===== config.mk =====
export PLATFORM = asap7
export DESIGN_NAME = w_load_unit
export DESIGN_NICKNAME = d
export VERILOG_FILES = /design/src/rtl/w_load_unit.sv
export SDC_FILE = /design/constraint.sdc
export NUM_CORES = 1
export LEC_CHECK = 0
export BUFFER_PORTS_ARGS = -buffer_cell BUFx4_ASAP7_75t_R
export CORE_MARGIN = 1.2
export CORE_UTILIZATION = 50
export CORNER = TC
export DETAILED_ROUTE_END_ITERATION = 12
export PLACE_DENSITY = 0.78
export SLEW_MARGIN = 20
export SYNTH_ARGS = -nofsm -noshare
export SYNTH_HDL_FRONTEND = slang
export SYNTH_SLANG_ARGS = --single-unit

===== constraint.sdc =====
# times in ps, capacitances in fF
create_clock -name clk -period 720 [get_ports clk]
set_input_delay 144 -clock clk [delete_from_list [all_inputs] [get_ports clk]]
set_output_delay 144 -clock clk [all_outputs]
set_load 2 [all_outputs]

===== src/rtl/w_load_unit.sv =====
// Load-data unit: alignment check, single aligned bus read with timeout,
// lane extraction and zero/sign extension of the returned beat.
module w_load_unit #(
  parameter int DATA_W  = 32,
  parameter int ADDR_W  = 32,
  parameter int TIMEOUT = 16
) (
  input  logic              clk,
  input  logic              reset,
  input  logic              req_valid,
  output logic              req_ready,
  input  logic [ADDR_W-1:0] req_addr,
  input  logic [2:0]        req_op,
  output logic              bus_rd_req,
  output logic [ADDR_W-1:0] bus_addr,
  input  logic              bus_rd_ack,
  input  logic [DATA_W-1:0] bus_rdata,
  output logic              rsp_valid,
  output logic [DATA_W-1:0] rsp_data,
  output logic              rsp_exc,
  output logic [4:0]        rsp_exccode,
  output logic              busy
);

  localparam int OFFW = $clog2(DATA_W / 8);
  localparam int CNTW = $clog2(TIMEOUT + 1);

  localparam logic [1:0] S_IDLE = 2'd0;
  localparam logic [1:0] S_BUS  = 2'd1;
  localparam logic [1:0] S_RESP = 2'd2;

  localparam logic [2:0] OP_W  = 3'b000;
  localparam logic [2:0] OP_BU = 3'b001;
  localparam logic [2:0] OP_B  = 3'b010;
  localparam logic [2:0] OP_HU = 3'b011;
  localparam logic [2:0] OP_H  = 3'b100;
  localparam logic [2:0] OP_WU = 3'b101;
  localparam logic [2:0] OP_D  = 3'b110;

  localparam logic [4:0] EXC_ADEL = 5'd4;
  localparam logic [4:0] EXC_DBE  = 5'd7;

  logic [1:0]        r_state;
  logic [OFFW-1:0]   r_off;
  logic [2:0]        r_op;
  logic [CNTW-1:0]   r_cnt;

  logic [2:0]        w_op_in;
  logic [OFFW-1:0]   w_off_in;
  logic              w_misal;
  logic [DATA_W-1:0] w_bsh;
  logic [DATA_W-1:0] w_hsh;
  logic [DATA_W-1:0] w_wsh;
  logic [7:0]        w_byte;
  logic [15:0]       w_half;
  logic [31:0]       w_word;
  logic [DATA_W-1:0] w_ext;

  assign req_ready = (r_state == S_IDLE);
  assign busy      = (r_state == S_BUS) || (r_state == S_RESP);

  // Reserved/unsupported encodings collapse onto the sign-extended word load.
  always_comb begin
    w_op_in  = req_op;
    if (req_op == 3'b111 || (req_op == OP_D && DATA_W != 64))
      w_op_in = OP_W;
    w_off_in = req_addr[OFFW-1:0];
    case (w_op_in)
      OP_BU, OP_B: w_misal = 1'b0;
      OP_HU, OP_H: w_misal = w_off_in[0];
      OP_D:        w_misal = |w_off_in;
      default:     w_misal = |w_off_in[1:0];
    endcase
  end

  always_comb begin
    w_bsh  = bus_rdata >> {r_off, 3'b000};
    w_hsh  = bus_rdata >> {r_off[OFFW-1:1], 4'b0000};
    w_wsh  = bus_rdata >> {(r_off >> 2), 5'b00000};
    w_byte = w_bsh[7:0];
    w_half = w_hsh[15:0];
    w_word = w_wsh[31:0];
    w_ext  = '0;
    case (r_op)
      OP_B, OP_BU: begin
        w_ext      = {DATA_W{(r_op == OP_B) & w_byte[7]}};
        w_ext[7:0] = w_byte;
      end
      OP_H, OP_HU: begin
        w_ext       = {DATA_W{(r_op == OP_H) & w_half[15]}};
        w_ext[15:0] = w_half;
      end
      OP_D: w_ext = bus_rdata;
      default: begin
        w_ext       = {DATA_W{(r_op == OP_W) & w_word[31]}};
        w_ext[31:0] = w_word;
      end
    endcase
  end

  always_ff @(posedge clk) begin
    if (reset) begin
      r_state     <= S_IDLE;
      r_off       <= '0;
      r_op        <= '0;
      r_cnt       <= '0;
      bus_rd_req  <= 1'b0;
      bus_addr    <= '0;
      rsp_valid   <= 1'b0;
      rsp_data    <= '0;
      rsp_exc     <= 1'b0;
      rsp_exccode <= '0;
    end else begin
      case (r_state)
        S_IDLE: begin
          if (req_valid) begin
            r_off    <= w_off_in;
            r_op     <= w_op_in;
            r_cnt    <= '0;
            bus_addr <= {req_addr[ADDR_W-1:OFFW], {OFFW{1'b0}}};
            if (w_misal) begin
              r_state     <= S_RESP;
              rsp_valid   <= 1'b1;
              rsp_data    <= '0;
              rsp_exc     <= 1'b1;
              rsp_exccode <= EXC_ADEL;
            end else begin
              r_state    <= S_BUS;
              bus_rd_req <= 1'b1;
            end
          end
        end
        S_BUS: begin
          // An ack on the final count still wins over the timeout.
          if (bus_rd_ack) begin
            r_state     <= S_RESP;
            bus_rd_req  <= 1'b0;
            rsp_valid   <= 1'b1;
            rsp_data    <= w_ext;
            rsp_exc     <= 1'b0;
            rsp_exccode <= '0;
          end else if (r_cnt == CNTW'(TIMEOUT - 1)) begin
            r_state     <= S_RESP;
            bus_rd_req  <= 1'b0;
            rsp_valid   <= 1'b1;
            rsp_data    <= '0;
            rsp_exc     <= 1'b1;
            rsp_exccode <= EXC_DBE;
          end else begin
            r_cnt <= r_cnt + CNTW'(1);
          end
        end
        S_RESP: begin
          rsp_valid <= 1'b0;
          r_state   <= S_IDLE;
        end
        default: r_state <= S_IDLE;
      endcase
    end
  end

endmodule


==> results of run 1 <==
area by class of cell:
cell class,instances,area (sq um),area share
multi-input combinational,271,31.1,0.400
sequential,78,22.7,0.293
timing repair buffer,143,14.7,0.189
inverter,104,4.58,0.0590
tap,80,2.33,0.0301
clock buffer,15,1.98,0.0255
tie,4,0.175,0.00225
clock inverter,1,0.0729,0.000939
cells by family after synthesis:
logic type | Yosys count | share of synthesized area
other cells | 1 | 0.000704
xor+xnor | 4 | 0.0103
simple gates | 93 | 0.133
buf+inv | 146 | 0.133
flops | 78 | 0.366
compound gates | 174 | 0.357
metal layers:
| layer | global-route usage | part of all wire | routed length (microns) |
|---|---|---|---|
| M4 | 0.0610 | 0.16 | 221 |
| M3 | 0.170 | 0.43 | 610 |
| M6 | 0 | 0.00071 | 1 |
| M2 | 0.185 | 0.35 | 490 |
| M7 | 0 | 0 | 0 |
| M5 | 0.0387 | 0.057 | 80 |
worst max-delay path, delay by kind of cell (launching register included):
family	cells	cell delay [ps]
flops	1	124
buf+inv	1	103
simple gates	1	102
compound gates	2	75
report_power, final:
part | internal, uW | switching [uW]
clock network | 52.4 | 44.3
registers | 139 | 5.97
logic | 60.0 | 48.5
worst max-delay path by stage:
| stage | start | endpoint | slack, ps | cells after the start |
|---|---|---|---|---|
| finish | r_op[2] | rsp_data[13] | 290 | 4 |
| global route | r_op[2] | rsp_data[21] | 282 | 4 |
| CTS | r_op[2] | rsp_data[13] | 298 | 4 |
| detailed placement | r_op[2] | rsp_data[11] | 304 | 4 |
| global placement | req_valid | r_cnt[4] | 309 | 5 |
| floorplan | bus_rdata[15] | rsp_data[12] | 371 | 6 |
stage by stage:
| step | hold WS, ps | area (sq um) | power, uW | instances | setup slack (ps) |
|---|---|---|---|---|---|
| final | 51.6 | 77.6 | 351 | 696 | 290 |
| after global routing | 53.6 | 77.6 | 360 | 696 | 282 |
| after CTS | 51.9 | 77.3 | 351 | 694 | 298 |
| after detailed placement | 52.1 | 75.3 | 259 | 678 | 304 |
| after global placement | 51.8 | 75.3 | 258 | 678 | 309 |
| after floorplan | 50.4 | 62.2 | 232 | 499 | 371 |
sequential cells by signal, indices dropped and copies added, names as in the netlist:
register     cells
r_op             3
rsp_data        32
r_off            2
bus_addr        30
r_state          2
bus_rd_req       1
rsp_exccode      2
rsp_valid        1
r_cnt            5
Yosys cell counts, types with 5 or more instances:
library cell	instances
AND2x2	20
AND3x1	8
AO21x1	22
AO221x1	9
AO31x2	9
AO32x1	17
AOI21x1	5
AOI22x1	9
BUFx2	35
BUFx6f	5
DFFHQNx1	78
INVx1	103
NAND2x1	6
NOR2x1	5
OA211x2	64
OA21x2	5
OAI21x1	5
OAI22x1	25
OR2x2	43
OR3x1	7
==> metrics.yaml, run 1 <==
worst_setup_path:
  critPathLaunchType: "flop"
  end_kind: "flop"
  r2r_slack_ps: 290
  crit_fanout: 24
  critPathMaxStageDelay_ps: 124
  path_cells: "INVx1 -> OR5x2 -> OA211x2 -> OAI22x1"
  r2r_end: "rsp_data[13]"
  cp_slowest_cell: "DFFHQNx1"
  required_ps: 767
  r2r_cells: 4
  criticalPathCategory: "reg -> reg"
  worstPathArrival_ps: 478
  r2r_start: "r_op[2]"
cts:
  clkTransAtPathRegs_ps: 24
  cts_inserted_buffers: 9
  cts_tree: "built"
  cts_resized: 0
  hold_buffers: 0
  cts_sinks: 78
  cts-root-buf: "BUFx4"
  clockBufferDepth: 2
  clk_latency_ps: 63
  htreeDepth: 3
  postCtsSetupRepairBufs: 0
timing:
  tns_ps: 0
  rsz0062_at_grt: "no"
  worstMarginPinSlew_ps: 233
  slew_violations: 0
  relSlewSlack: 0.273
  finalCritPeriodShare: 0.598
  setup_viol: 0
  finClkSkew_ps: 4.13
  hold_violations: 0
  final.min_clock_period_ps: 430
  fmax_mhz: 2320
die:
  num_rows: 40
  die_w_microns: 13.5
  die_area_sq_um: 183
  dieHeight_microns: 13.5
  start_util: 0.519
  placeableCoreArea_sq_um: 120
  ios: 145
yosys:
  ys_ff_latch: 78
  synth.distinct_cells: 33
  async_flop_share: 0
  seq_area_frac_synth: 0.366
  yosys_warnings: 1
  avgSynthCellArea_sq_um: 0.125
  synth_ff_type: "DFFHQNx1"
  synth_top_area_cell: "DFFHQNx1"
  yosys-top-cells-area: "DFFHQNx1, OA211x2, INVx1"
  synth.top_cell.area_share: 0.366
  synth_cells: 496
  syn_area_sq_um: 62.1
power_and_ir_drop:
  ir_drop_mv: 2.17
  leakage_uw: 0.0704
  powerDensity_nw_per_um2: 4520
global_route:
  grt_pass1_wl_mm: 2.21
  globalRouteOverflowTotal: 0
  grt_pass1_vias: 4699
  grt_max_degree: 42
  track_usage: 0.0919
routing:
  postRouteAntennaNets: 0
  vias: 4874
  post-route-drc-count: 0
  first_iter_violations: 149
  drt_pass1_iterations: 4
  finalWirelength_mm: 1.40
  vias_per_cell: 7.00
  wl_per_cell_microns: 2.02
run_status:
  status: "complete, no violations"
run:
  max_cap_viol_count: 0
place:
  hpwl_mm: 1.07
  place_congestion: 0.533
  io_buffers: 140
finish:
  post-route-util: 0.649
  drive_gt1_frac: 0.502
  area_delta_synth_final_pct: 25.0
  layout_commonest_cell: "BUFx4"
  nets: 682
  n_antenna_cell: 0
  fill_cells: 669
  final_cell_mix: "BUFx4, INVx1, DFFHQNx1, OA211x2, OR2x2"
worst_hold_path:
  whs_endpoint: "rsp_data[31]"
  hold_class: "reg -> reg"
  min_path_cells: 1
  hp-start: "rsp_data[31]"
(Power assumes the default switching activity.)
==> run 2, diff against run 1 <==
CORE_UTILIZATION = 48   (was 50)
clock period = 370 ps   (was 720 ps; I/O delays follow)
==> run 2 against run 1 <==
Combinational power grew 97%. Clock-buffer cell count shrank 2. Wire length up 1.3%.
==> metrics.yaml, run 2 (same netlist as run 1, synthesis figures left out) <==
finish:
  layout_commonest_cell: "BUFx4"  # unchanged
  area_delta_synth_final_pct: 25.2  # was 25.0%
  top_register: "rsp_data"  # unchanged
  top_regs: "rsp_data: 32 flops, bus_addr: 30 flops, r_cnt: 5 flops"  # unchanged
  largest_reg_flops: 32  # unchanged
  drive_gt1_frac: 0.504  # was 0.502
  n_antenna_cell: 0  # unchanged
  nets: 688  # was 682
  final_cell_mix: "BUFx4, INVx1, DFFHQNx1, OA211x2, OR2x2"  # unchanged
cts:
  hold_buffers: 0  # unchanged
  clk_latency_ps: 63  # about the same
  cts_inserted_buffers: 9  # unchanged
  cts_tree: "built"  # unchanged
  htreeDepth: 3  # unchanged
  clkTransAtPathRegs_ps: 23  # was 24 ps
  postCtsSetupRepairBufs: 0  # unchanged
  cts_resized: 0  # unchanged
  clockBufferDepth: 2  # unchanged
  cts_sinks: 78  # unchanged
  cts-root-buf: "BUFx4"  # unchanged
die:
  die_area_sq_um: 190  # was 183 sq um
  num_rows: 41  # was 40
  die_w_microns: 13.8  # was 13.5 microns
  start_util: 0.497  # was 0.519
  placeableCoreArea_sq_um: 125  # was 120 sq um
  dieHeight_microns: 13.8  # was 13.5 microns
  ios: 145  # unchanged
routing:
  m2_length_microns: 494  # was 490 microns
  first_iter_violations: 122  # was 149
  finalWirelength_mm: 1.42  # was 1.40 mm
  vias_per_cell: 7.03  # was 7.00
  wl_m4_microns: 186  # was 221 microns
  postRouteAntennaNets: 0  # unchanged
  wl_per_cell_microns: 2.03  # was 2.02 microns
  vias: 4927  # was 4874
  drt_pass1_iterations: 4  # unchanged
  post-route-drc-count: 0  # unchanged
  wl_m3_microns: 654  # was 610 microns
timing:
  fin_ws_ps: 42.6  # was 290 ps
  setup_viol: 0  # unchanged
  worst_hold_slack_ps: 35.5  # was 51.6 ps
  finalCritPeriodShare: 0.885  # was 0.598
  rsz0062_at_grt: "no"  # unchanged
  worstMarginPinSlew_ps: 145  # was 233 ps
  slew_violations: 0  # unchanged
  finClkSkew_ps: 3.39  # was 4.13 ps
  tns_ps: 0  # unchanged
  hold_violations: 0  # unchanged
  final.min_clock_period_ps: 327  # was 430 ps
  relSlewSlack: 0.546  # was 0.273
  fmax_mhz: 3050  # was 2320 MHz
global_route:
  globalRouteOverflowTotal: 0  # unchanged
  grt_pass1_wl_mm: 2.24  # was 2.21 mm
  grt_pass1_vias: 4678  # was 4699
  track_usage: 0.0901  # was 0.0919
  grt_max_degree: 38  # was 42
place:
  detailedPlace.worstSlack_ps: 47.2  # was 304 ps
  hpwl_mm: 1.10  # was 1.07 mm
  io_buffers: 140  # unchanged
  place_congestion: 0.575  # was 0.533
worst_setup_path:
  r2r_start: "r_off[1]"  # was r_op[2]
  required_ps: 417  # was 767 ps
  critPathLaunchType: "flop"  # unchanged
  crit_fanout: 24  # unchanged
  r2r_slack_ps: 43  # was 290 ps
  worstPathArrival_ps: 374  # was 478 ps
  criticalPathCategory: "reg -> reg"  # unchanged
  r2r_end: "rsp_data[11]"  # was rsp_data[13]
  end_kind: "flop"  # unchanged
  r2r_cells: 5  # was 4
worst_hold_path:
  hold_class: "in -> reg"  # was reg -> reg
  min_path_cells: 2  # was 1
  whs_endpoint: "bus_rd_req"  # was rsp_data[31]
  hp-start: "reset"  # was rsp_data[31]
run_status:
  status: "complete, no violations"  # unchanged
power_and_ir_drop:
  ir_drop_mv: 4.64  # was 2.17 mV
  powerDensity_nw_per_um2: 8500  # was 4520 nW/um^2
  leakage_uw: 0.0706  # was 0.0704 uW
  fin_total_pwr_uw: 661  # was 351 uW
run:
  max_cap_viol_count: 0  # unchanged
-- run 2: changes by cell type in the layout (fill, tap and decap cells not counted), sizes merged --
cell,before,now
BUF,158,162
INV,105,104
-- run 2: routing by layer --
| metal | GRT usage | vias up | share of wire |
|---|---|---|---|
| M7 | 0 | - | 0 |
| M6 | 0 | 0 | 0 |
| M5 | 0.0427 | 0 | 0.061 |
| M4 | 0.0544 | 75 | 0.13 |
| M3 | 0.172 | 358 | 0.46 |
| M2 | 0.176 | 2555 | 0.35 |
| M1 | - | 1939 | - |
-- run 2: worst max-delay path by stage --
stage | startpoint | endpoint | slack [ps]
6_report | r_off[1] | rsp_data[11] | 43
4_1_cts | r_off[1] | rsp_data[11] | 44
3_3_place_gp | bus_rdata[15] | rsp_data[9] | 50
3_5_place_dp | bus_rdata[15] | rsp_data[13] | 47
5_1_grt | r_off[1] | rsp_data[18] | 36
2_1_floorplan | bus_rdata[15] | rsp_data[12] | 91
-- run 2: through the flow --
step / instances / instance area, sq um / utilization
final: 701 / 77.8 / 0.622
after global routing: 701 / 77.8 / 0.622
after CTS: 701 / 77.8 / 0.622
after detailed placement: 688 / 76.1 / 0.609
after global placement: 688 / 76.1 / 0.609
after floorplan: 499 / 62.2 / -
-- run 2: layout make-up --
type | count | area [sq um]
clock buffer | 13 | 1.66
fill | 622 | 47.2
inverter | 104 | 4.58
multi-input combinational | 271 | 31.1
sequential | 78 | 22.7
tap | 82 | 2.39
tie | 4 | 0.175
timing repair buffer | 149 | 15.1
-- run 2: critical path: stages, from the launching register on --
cell and delay [ps]:
DFFHQNx1 90, NAND2x1 19, OA211x2 40, OR5x2 86, OA211x2 58, OAI22x1 15
-- run 2: report_power, final --
group	total, uW	switching (uW)	internal [uW]	leakage, uW
sequential	281	9.36	271	0.0174
clock	165	81.8	83.1	0.00213
combinational	215	97.1	118	0.0510
total	661	188	473	0.0706
==> run 3, diff against run 2 <==
CORE_UTILIZATION = 50   (was 48)
clock period = 327 ps   (was 370 ps; I/O delays follow)
==> run 3 against run 2 <==
Via count increased by 2.7%. Global-route usage up 0.67 points. Highest routed layer unchanged. Sequential power rose by 13%. Combinational power rose by 14%. First-iteration DRC count is 14% lower. Clock-buffer cell count grew 1. Largest cell class unchanged. Largest power group unchanged. Critical endpoint is now rsp_data[9]. Clock power increased by 28%. Maximum frequency rose by 3.8%. Critical path depth unchanged.
==> metrics.yaml, run 3 (same netlist as run 1, synthesis figures left out) <==
run_status:
  status: "complete, no violations"  # unchanged
timing:
  final.min_clock_period_ps: 315  # was 327 ps
  finalCritPeriodShare: 0.965  # was 0.885
  worstMarginPinSlew_ps: 153  # was 145 ps
  finClkSkew_ps: 4.12  # was 3.39 ps
  tns_ps: 0  # unchanged
  fin_ws_ps: 11.5  # was 42.6 ps
  rsz0062_at_grt: "no"  # unchanged
  slew_violations: 0  # unchanged
  worst_hold_slack_ps: 28.0  # was 35.5 ps
  setup_viol: 0  # unchanged
  relSlewSlack: 0.523  # was 0.546
  fmax_mhz: 3170  # was 3050 MHz
  hold_violations: 0  # unchanged
worst_setup_path:
  r2r_slack_ps: 12  # was 43 ps
  r2r_cells: 5  # unchanged
  worstPathArrival_ps: 362  # was 374 ps
  criticalPathCategory: "reg -> reg"  # unchanged
  crit_fanout: 24  # unchanged
  required_ps: 374  # was 417 ps
  end_kind: "flop"  # unchanged
  critPathLaunchType: "flop"  # unchanged
cts:
  clkTransAtPathRegs_ps: 25  # was 23 ps
  clockBufferDepth: 2  # unchanged
  cts_sinks: 78  # unchanged
  cts_tree: "built"  # unchanged
  postCtsSetupRepairBufs: 0  # unchanged
  hold_buffers: 0  # unchanged
  cts-root-buf: "BUFx4"  # unchanged
  clk_latency_ps: 63  # about the same
  htreeDepth: 3  # unchanged
  cts_inserted_buffers: 9  # unchanged
routing:
  first_iter_violations: 105  # was 122
  postRouteAntennaNets: 0  # unchanged
  vias_per_cell: 7.21  # was 7.03
  vias: 5058  # was 4927
  finalWirelength_mm: 1.46  # was 1.42 mm
  drt_pass1_iterations: 4  # unchanged
  post-route-drc-count: 0  # unchanged
  wl_per_cell_microns: 2.08  # was 2.03 microns
worst_hold_path:
  min_path_cells: 2  # unchanged
  hold_class: "in -> reg"  # unchanged
finish:
  seq_area_sq_um: 22.8  # was 22.7 sq um
  area_delta_synth_final_pct: 26.0  # was 25.2%
  stdcell_count: 702  # was 701
  top_regs: "rsp_data: 32 flops, bus_addr: 30 flops, r_cnt: 5 flops"  # unchanged
  final_cell_mix: "BUFx4, INVx1, DFFHQNx1, OA211x2, OR2x2"  # unchanged
  top_register: "rsp_data"  # unchanged
  layout_commonest_cell: "BUFx4"  # unchanged
  n_antenna_cell: 0  # unchanged
  largest_reg_flops: 32  # unchanged
  fill_cells: 648  # was 622
  drive_gt1_frac: 0.508  # was 0.504
  multi_input_area_sq_um: 31.1  # unchanged
  nets: 689  # was 688
power_and_ir_drop:
  ir_drop_mv: 4.54  # was 4.64 mV
  leakage_uw: 0.0715  # was 0.0706 uW
  powerDensity_nw_per_um2: 9910  # was 8500 nW/um^2
die:
  ios: 145  # unchanged
  die_w_microns: 13.5  # was 13.8 microns
  die_area_sq_um: 183  # was 190 sq um
  start_util: 0.519  # was 0.497
  dieHeight_microns: 13.5  # was 13.8 microns
  placeableCoreArea_sq_um: 120  # was 125 sq um
  num_rows: 40  # was 41
global_route:
  track_usage: 0.0969  # was 0.0901
  grt_max_degree: 38  # unchanged
  grt_pass1_wl_mm: 2.31  # was 2.24 mm
  grt_pass1_vias: 4739  # was 4678
  globalRouteOverflowTotal: 0  # unchanged
run:
  max_cap_viol_count: 0  # unchanged
place:
  detailedPlace.worstSlack_ps: 11.9  # was 47.2 ps
  place_congestion: 0.595  # was 0.575
  io_buffers: 140  # unchanged
  dpl.cell_count: 687  # was 688
  hpwl_mm: 1.10  # about the same
==> run 3: cell types whose count changed in the layout (fill, tap and decap cells not counted) <==
cell and change:
BUFx6f +1, DFFHQNx1 -1, BUFx4f -1, DFFHQNx2 +1, BUFx10 +2, INVx3 +1
==> run 3: cell type report <==
type                       count  area share
multi-input combinational    271       0.397
sequential                    78       0.291
timing repair buffer         150       0.195
inverter                     104      0.0585
tap                           80      0.0298
clock buffer                  14      0.0250
tie                            4     0.00224
clock inverter                 1    0.000932
==> run 3: worst max-delay path, stage by stage, from the launching register on <==
cell and delay [ps]:
DFFHQNx2 80, NAND2x1 17, OA211x2 39, OR5x2 86, OA211x2 59, OAI22x1 15
==> run 3: through the flow <==
stage                      util  area [sq um]  total power [uW]
after floorplan               -          62.2               510
after global placement    0.637          76.2               571
after detailed placement  0.637          76.2               574
after CTS                 0.654          78.2               777
after global routing      0.654          78.2               797
final                     0.654          78.2               775
==> run 3: timing repair <==
item	CTS	global route
setup endpoints to repair	0	23
resized for setup	0	1
hold endpoints to repair	0	0
==> run 3: metal layers <==
metal / GRT usage / routed length, microns / vias up
M1: - / - / 1943
M4: 0.0538 / 211 / 84
M7: 0 / 0 / -
M6: 0 / 0 / 0
M3: 0.183 / 663 / 397
M5: 0.0414 / 78 / 0
M2: 0.200 / 508 / 2634
==> run 3: final timing paths <==
| kind | endpoint | startpoint |
|---|---|---|
| setup / recovery | rsp_data[9] | r_off[1] |
| hold / removal | r_state[0] | reset |
| setup reg to reg | rsp_data[9] | r_off[1] |
| hold reg to reg | rsp_data[14] | rsp_data[14] |
==> run 3: report_power, final <==
group / total (uW) / internal [uW] / switching [uW]
clock network: 212 / 115 / 97.4
logic: 246 / 134 / 112
registers: 317 / 307 / 9.72
